[src/rtl/race_lights_pkg.sv]
// Shared types and helpers for the race start-light sequencer: FSM state type,
// Galois LFSR feedback and lamp thermometer decode.
package race_lights_pkg;

  typedef enum logic [2:0] {
    IDLE  = 3'd0,
    COUNT = 3'd1,
    HOLD  = 3'd2,
    GO    = 3'd3,
    FAULT = 3'd4
  } race_state_e;

  // x^16 + x^14 + x^13 + x^11 + 1, right-shifting Galois form
  localparam logic [15:0] LFSR_TAPS = 16'hB400;

  function automatic logic [15:0] lfsr_next(input logic [15:0] cur);
    return (cur >> 1) ^ (cur[0] ? LFSR_TAPS : 16'h0000);
  endfunction

  // Bit idx of a thermometer code with 'level' lamps lit from bit 0
  function automatic logic thermo_bit(input int unsigned idx, input int unsigned level);
    return idx < level;
  endfunction

endpackage

[src/rtl/race_lfsr16.sv]
// Free-running 16-bit Galois LFSR; reloads SEED on reset.
module race_lfsr16
  import race_lights_pkg::*;
#(
  parameter logic [15:0] SEED = 16'hACE1
) (
  input  logic        Clk,
  input  logic        nReset,
  output logic [15:0] q
);

  always_ff @(posedge Clk or negedge nReset) begin
    if (!nReset) q <= SEED;
    else         q <= lfsr_next(q);
  end

endmodule

[src/rtl/race_start_sequencer.sv]
// Motorsport start-light sequencer: lamps light one by one, hold for a random
// delay, then lights out with green; jump starts latch a fault until Abort.
module race_start_sequencer
  import race_lights_pkg::*;
#(
  parameter int unsigned NUM_LIGHTS   = 5,
  parameter int unsigned STEP_CYCLES  = 50,
  parameter int unsigned MIN_HOLD     = 20,
  parameter int unsigned RAND_W       = 4,
  parameter int unsigned GREEN_CYCLES = 100,
  parameter int unsigned CNT_W        = 16,
  parameter logic [15:0] LFSR_SEED    = 16'hACE1
) (
  input  logic                  Clk,
  input  logic                  nReset,
  input  logic                  Start,
  input  logic                  Abort,
  input  logic                  Launch,
  output logic [NUM_LIGHTS-1:0] Lights,
  output logic                  Green,
  output logic                  Fault,
  output logic                  Busy,
  output logic                  Done
);

  localparam int unsigned LIT_W = $clog2(NUM_LIGHTS + 1);
  localparam logic [CNT_W-1:0] STEP_LAST  = CNT_W'(STEP_CYCLES - 1);
  localparam logic [CNT_W-1:0] GREEN_LAST = CNT_W'(GREEN_CYCLES - 1);
  localparam logic [LIT_W-1:0] LIT_MAX    = LIT_W'(NUM_LIGHTS);

  race_state_e state_q, state_d;

  logic [CNT_W-1:0]      cnt_q, cnt_d;
  logic [CNT_W-1:0]      hold_q, hold_d, hold_sum;
  logic [LIT_W-1:0]      lit_q, lit_d;
  logic                  start_q, start_rise, launch_fault;
  logic [15:0]           lfsr_q;
  logic                  lfsr_unused;
  logic [NUM_LIGHTS-1:0] therm_first, therm_next;
  logic [NUM_LIGHTS-1:0] lights_d;
  logic                  green_d, fault_d, busy_d, done_d;

  race_lfsr16 #(.SEED(LFSR_SEED)) u_lfsr (
    .Clk    (Clk),
    .nReset (nReset),
    .q      (lfsr_q)
  );

  always_comb begin
    start_rise   = Start & ~start_q;
    launch_fault = Launch && (state_q == COUNT || state_q == HOLD);
    hold_sum     = CNT_W'(MIN_HOLD) + CNT_W'(lfsr_q[RAND_W-1:0]);
    lfsr_unused  = ^lfsr_q;
    therm_first  = '0;
    therm_next   = '0;
    for (int unsigned i = 0; i < NUM_LIGHTS; i++) begin
      therm_first[i] = thermo_bit(i, 32'd1);
      therm_next[i]  = thermo_bit(i, 32'(lit_q) + 32'd1);
    end
  end

  always_comb begin
    state_d  = state_q;
    cnt_d    = cnt_q;
    lit_d    = lit_q;
    hold_d   = hold_q;
    lights_d = Lights;
    green_d  = Green;
    fault_d  = Fault;
    done_d   = 1'b0;

    if (Abort) begin
      state_d  = IDLE;
      cnt_d    = '0;
      lit_d    = '0;
      lights_d = '0;
      green_d  = 1'b0;
      fault_d  = 1'b0;
    end else if (launch_fault) begin
      state_d  = FAULT;
      cnt_d    = '0;
      lights_d = '1;
      green_d  = 1'b0;
      fault_d  = 1'b1;
    end else begin
      case (state_q)
        IDLE: begin
          if (start_rise) begin
            state_d  = COUNT;
            lit_d    = LIT_W'(1);
            cnt_d    = '0;
            lights_d = therm_first;
          end
        end

        COUNT: begin
          if (cnt_q == STEP_LAST) begin
            cnt_d = '0;
            if (lit_q == LIT_MAX) begin
              // The hold length is frozen from the LFSR value seen on this edge
              state_d = HOLD;
              hold_d  = hold_sum;
            end else begin
              lit_d    = lit_q + LIT_W'(1);
              lights_d = therm_next;
            end
          end else begin
            cnt_d = cnt_q + CNT_W'(1);
          end
        end

        HOLD: begin
          if (cnt_q == hold_q - CNT_W'(1)) begin
            state_d  = GO;
            cnt_d    = '0;
            lights_d = '0;
            green_d  = 1'b1;
            done_d   = (GREEN_CYCLES == 1);
          end else begin
            cnt_d = cnt_q + CNT_W'(1);
          end
        end

        GO: begin
          if (cnt_q == GREEN_LAST) begin
            state_d = IDLE;
            cnt_d   = '0;
            lit_d   = '0;
            green_d = 1'b0;
          end else begin
            cnt_d  = cnt_q + CNT_W'(1);
            done_d = (cnt_q + CNT_W'(1) == GREEN_LAST);
          end
        end

        FAULT: begin
          if (cnt_q == STEP_LAST) begin
            cnt_d    = '0;
            lights_d = ~Lights;
          end else begin
            cnt_d = cnt_q + CNT_W'(1);
          end
        end

        default: begin
          state_d  = IDLE;
          cnt_d    = '0;
          lit_d    = '0;
          lights_d = '0;
          green_d  = 1'b0;
          fault_d  = 1'b0;
        end
      endcase
    end

    busy_d = (state_d != IDLE);
  end

  always_ff @(posedge Clk or negedge nReset) begin
    if (!nReset) begin
      state_q <= IDLE;
      cnt_q   <= '0;
      lit_q   <= '0;
      hold_q  <= '0;
      start_q <= 1'b0;
      Lights  <= '0;
      Green   <= 1'b0;
      Fault   <= 1'b0;
      Busy    <= 1'b0;
      Done    <= 1'b0;
    end else begin
      state_q <= state_d;
      cnt_q   <= cnt_d;
      lit_q   <= lit_d;
      hold_q  <= hold_d;
      start_q <= Start;
      Lights  <= lights_d;
      Green   <= green_d;
      Fault   <= fault_d;
      Busy    <= busy_d;
      Done    <= done_d;
    end
  end

endmodule
[config.mk]
export PLATFORM = ihp-sg13g2
export DESIGN_NAME = race_start_sequencer
export DESIGN_NICKNAME = d
export VERILOG_FILES = /design/src/rtl/race_lights_pkg.sv /design/src/rtl/race_lfsr16.sv /design/src/rtl/race_start_sequencer.sv
export SDC_FILE = /design/constraint.sdc
export NUM_CORES = 1
export LEC_CHECK = 0
export BUFFER_PORTS_ARGS = -buffer_cell sg13g2_buf_2
export CELL_PAD_IN_SITES_DETAIL_PLACEMENT = 0
export CELL_PAD_IN_SITES_GLOBAL_PLACEMENT = 1
export CORE_ASPECT_RATIO = 1.5
export CORE_UTILIZATION = 50
export CTS_BUF_LIST = sg13g2_buf_8
export CTS_CLUSTER_DIAMETER = 100
export DETAILED_ROUTE_END_ITERATION = 8
export PLACE_DENSITY_LB_ADDON = 0.1
export SETUP_SLACK_MARGIN = 0.3
export SLEW_MARGIN = 10
export SYNTH_ARGS = -nofsm -noshare
export SYNTH_HDL_FRONTEND = slang
export SYNTH_SLANG_ARGS = --single-unit
export TNS_END_PERCENT = 5
[constraint.sdc]
create_clock -name Clk -period 1.7 [get_ports Clk]
set_input_delay 0.17 -clock Clk [delete_from_list [all_inputs] [get_ports Clk]]
set_output_delay 0.17 -clock Clk [all_outputs]
set_load 0.02 [all_outputs]
==> flow_metrics.tcl <==
set metrics [dict create \
    synth_nets 370 \
    cp.required_ps 1750 \
    core-area_um2 10600 \
    crit_slowest_cell "or4_1" \
    place.gp.congestion 0.4653 \
    placedInstanceArea_um2 5753 \
    synth_commonest_cells "dfrbpq_1 (54), o21ai_1 (53), nand2_1 (41)" \
    yosysWarnings 1 \
    synth_cell_types 29 \
    power-per-cell-area_nw_per_um2 466.0 \
    drive_above_1_share 0.1155 \
    relSlewSlack 0.8910 \
    crit_arrival_ps 1570 \
    tap_cells 0 \
    synth.avg_cell_area_um2 14.97 \
    min_period_over_period 0.8962 \
    design_area_um2 6207 \
    portBuffers 13 \
    wl_per_cell_um 25.20 \
    start_kind "flop" \
    antenna_found_initial 0 \
    clk_root_buffer_cell "buf_8" \
    yosys.area.top_type "dfrbpq_1" \
    num_vias 2824 \
    setup_viol 0 \
    grt_first_pass_wirelength_um 17410 \
    die_w_um 120.3 \
    hold_viol_final 0 \
    ant_nets 0 \
    cts_tree "built" \
    path_class "flop to flop" \
    finalWirelength_um 10910 \
    maxCapViolCount 0 \
    htreeDepth 3 \
    cp_slowest_stage_delay_ps 270 \
    multi_input_area_um2 2680 \
    numClockSinks 54 \
    yosys-top-cells-area "dfrbpq_1 (48%), o21ai_1 (8.8%), nand2_1 (5.4%)" \
    outcome "completed" \
    grt_overflow_total 0 \
    syn_inst 365 \
    slew_violations 0 \
    die_h_um 163.0 \
    yosysTopAreaCellShare 0.4842 \
    initial_core_util 0.5155 \
    tightest_slew_ps 273.4 \
    grt_usage 0.07974 \
    grt_start_max_net_pins 9 \
    finalWorstPathRequiredPeriod_ps 1524 \
    p_leak_nw 293.2 \
    ioPinCount 14 \
    skew_ps 5.405 \
    synth_ff_type "dfrbpq_1" \
    via_per_inst 6.522 \
    tns_ps 0 \
    diodes 0 \
    ir_drop_mv 5.938 \
    rsz0062_at_grt "true" \
    cp_max_fo 6 \
    cts.clk_slew.worst_paths_ps 30 \
    grt_pass1_vias 2722 \
    syn-cell-area_um2 5463 \
    post-dp-hpwl_um 8193 \
    clockBufferDepth 2 \
    ys_ff_latch 54 \
    crit_chain "or4_1, nor4_2, nand4_1, buf_2, or4_1, buf_1, buf_1, a21oi_1" \
    ys_seq_area_frac 0.4842 \
    nNetsFinal 433 \
    route.detailed.drc 0 \
    max_freq_ghz 0.6563 \
    fillers 627 \
    yosys.cell_count.top_type "dfrbpq_1" \
    seqCellArea_um2 2660 \
    drt_first_pass_iters 4 \
    area_growth_pct 13.62 \
    fanout_violations 0 \
    num_rows 33 \
    dr.first_iter.drc_count 210 \
    cts_buffers 9 \
    die_area_um2 19620 \
    clk_latency_ps 180 \
    hp-class "input port to flop" \
    cp-end-kind "flop" \
]
registers in the layout, summed over array words and instances, names as in the netlist:
signal	flops
Green	1
Busy	1
Done	1
Fault	1
lit_q	3
cnt_q	16
state_q	3
Lights	5
start_q	1
hold_q	6
u_lfsr.q	16
repair_timing:
item	4_1_cts	5_1_grt
pin swaps	7	10
hold buffers	0	0
hold endpoints to repair	0	0
endpoints found under the setup margin	31	34
gates resized for setup	9	16
setup buffers	5	10
layout make-up:
class | instances | area share
Multi-Input combinational cell | 278 | 0.4317
Sequential cell | 54 | 0.4285
Timing Repair Buffer | 66 | 0.08272
Clock buffer | 9 | 0.03420
Inverter | 19 | 0.01666
Clock inverter | 7 | 0.006139
cells in the final DEF, fill, tap and decap left out, types with 6 or more instances in the layout:
cell / n
nor2b_1: 10
nor2_1: 28
nand2_1: 41
and2_1: 10
nor3_1: 11
o21ai_1: 53
dfrbpq_2: 8
buf_8: 9
dfrbpq_1: 46
nand2b_1: 14
buf_1: 47
buf_2: 19
nand3_1: 16
or2_1: 7
a21oi_1: 23
a21oi_2: 6
nand4_1: 11
inv_1: 26
cells by family after synthesis:
| group | share of synthesized area |
|---|---|
| and+or+nand+nor | 0.2876 |
| AOI/OAI and AO/OA | 0.1680 |
| DFF | 0.4842 |
| buffers and inverters | 0.03819 |
| xor gates and xnor gates | 0.01860 |
| muxes | 0.003321 |
worst max-delay path: cells and delay by family, from the launching register on:
| kind | cells | cell delay, ps |
|---|---|---|
| AOI/OAI and AO/OA | 1 | 70 |
| buffers and inverters | 3 | 330 |
| DFF | 1 | 190 |
| and+or+nand+nor | 4 | 800 |
where the power goes:
group	switching [W]	internal [W]
Combinational	0.000237	0.000133
Clock	0.000325	0.000403
Sequential	0.0000363	0.00176
Total	0.000598	0.00229
metal layers:
metal	GRT usage	part of all wire	routed length, µm	vias up
Metal1	-	-	-	1454
Metal2	0.2283	0.60	6588	1283
Metal3	0.1012	0.35	3808	83
Metal4	0.003798	0.046	506	4
Metal5	0	0.00092	10	-
path summary, 6_finish.rpt:
kind	start	end	slack, ps	depth (start not counted)
setup / recovery	cnt_q[12]	hold_q[4]	180	8
hold / removal	Start	start_q	80	1
setup reg to reg	cnt_q[12]	hold_q[4]	180	8
hold reg to reg	u_lfsr.q[7]	u_lfsr.q[6]	190	0
max in group asynchronous	nReset	Done	910	3
min in group asynchronous	nReset	u_lfsr.q[14]	230	1
metrics by stage:
| stage | setup slack [ps] | hold slack, ps | power [W] | instances | util |
|---|---|---|---|---|---|
| 2_1_floorplan | 303.1 | 183.6 | 0.002026 | 365 | - |
| 3_3_place_gp | 168.6 | 185.0 | 0.002160 | 402 | 0.5429 |
| 3_5_place_dp | 145.6 | 184.2 | 0.002162 | 402 | 0.5429 |
| 4_1_cts | 214.0 | 72.77 | 0.002892 | 423 | 0.5740 |
| 5_1_grt | 95.07 | 50.54 | 0.002998 | 433 | 0.5857 |
| 6_report | 176.4 | 83.51 | 0.002893 | 433 | 0.5857 |
Power figures use the tool's default switching activity.
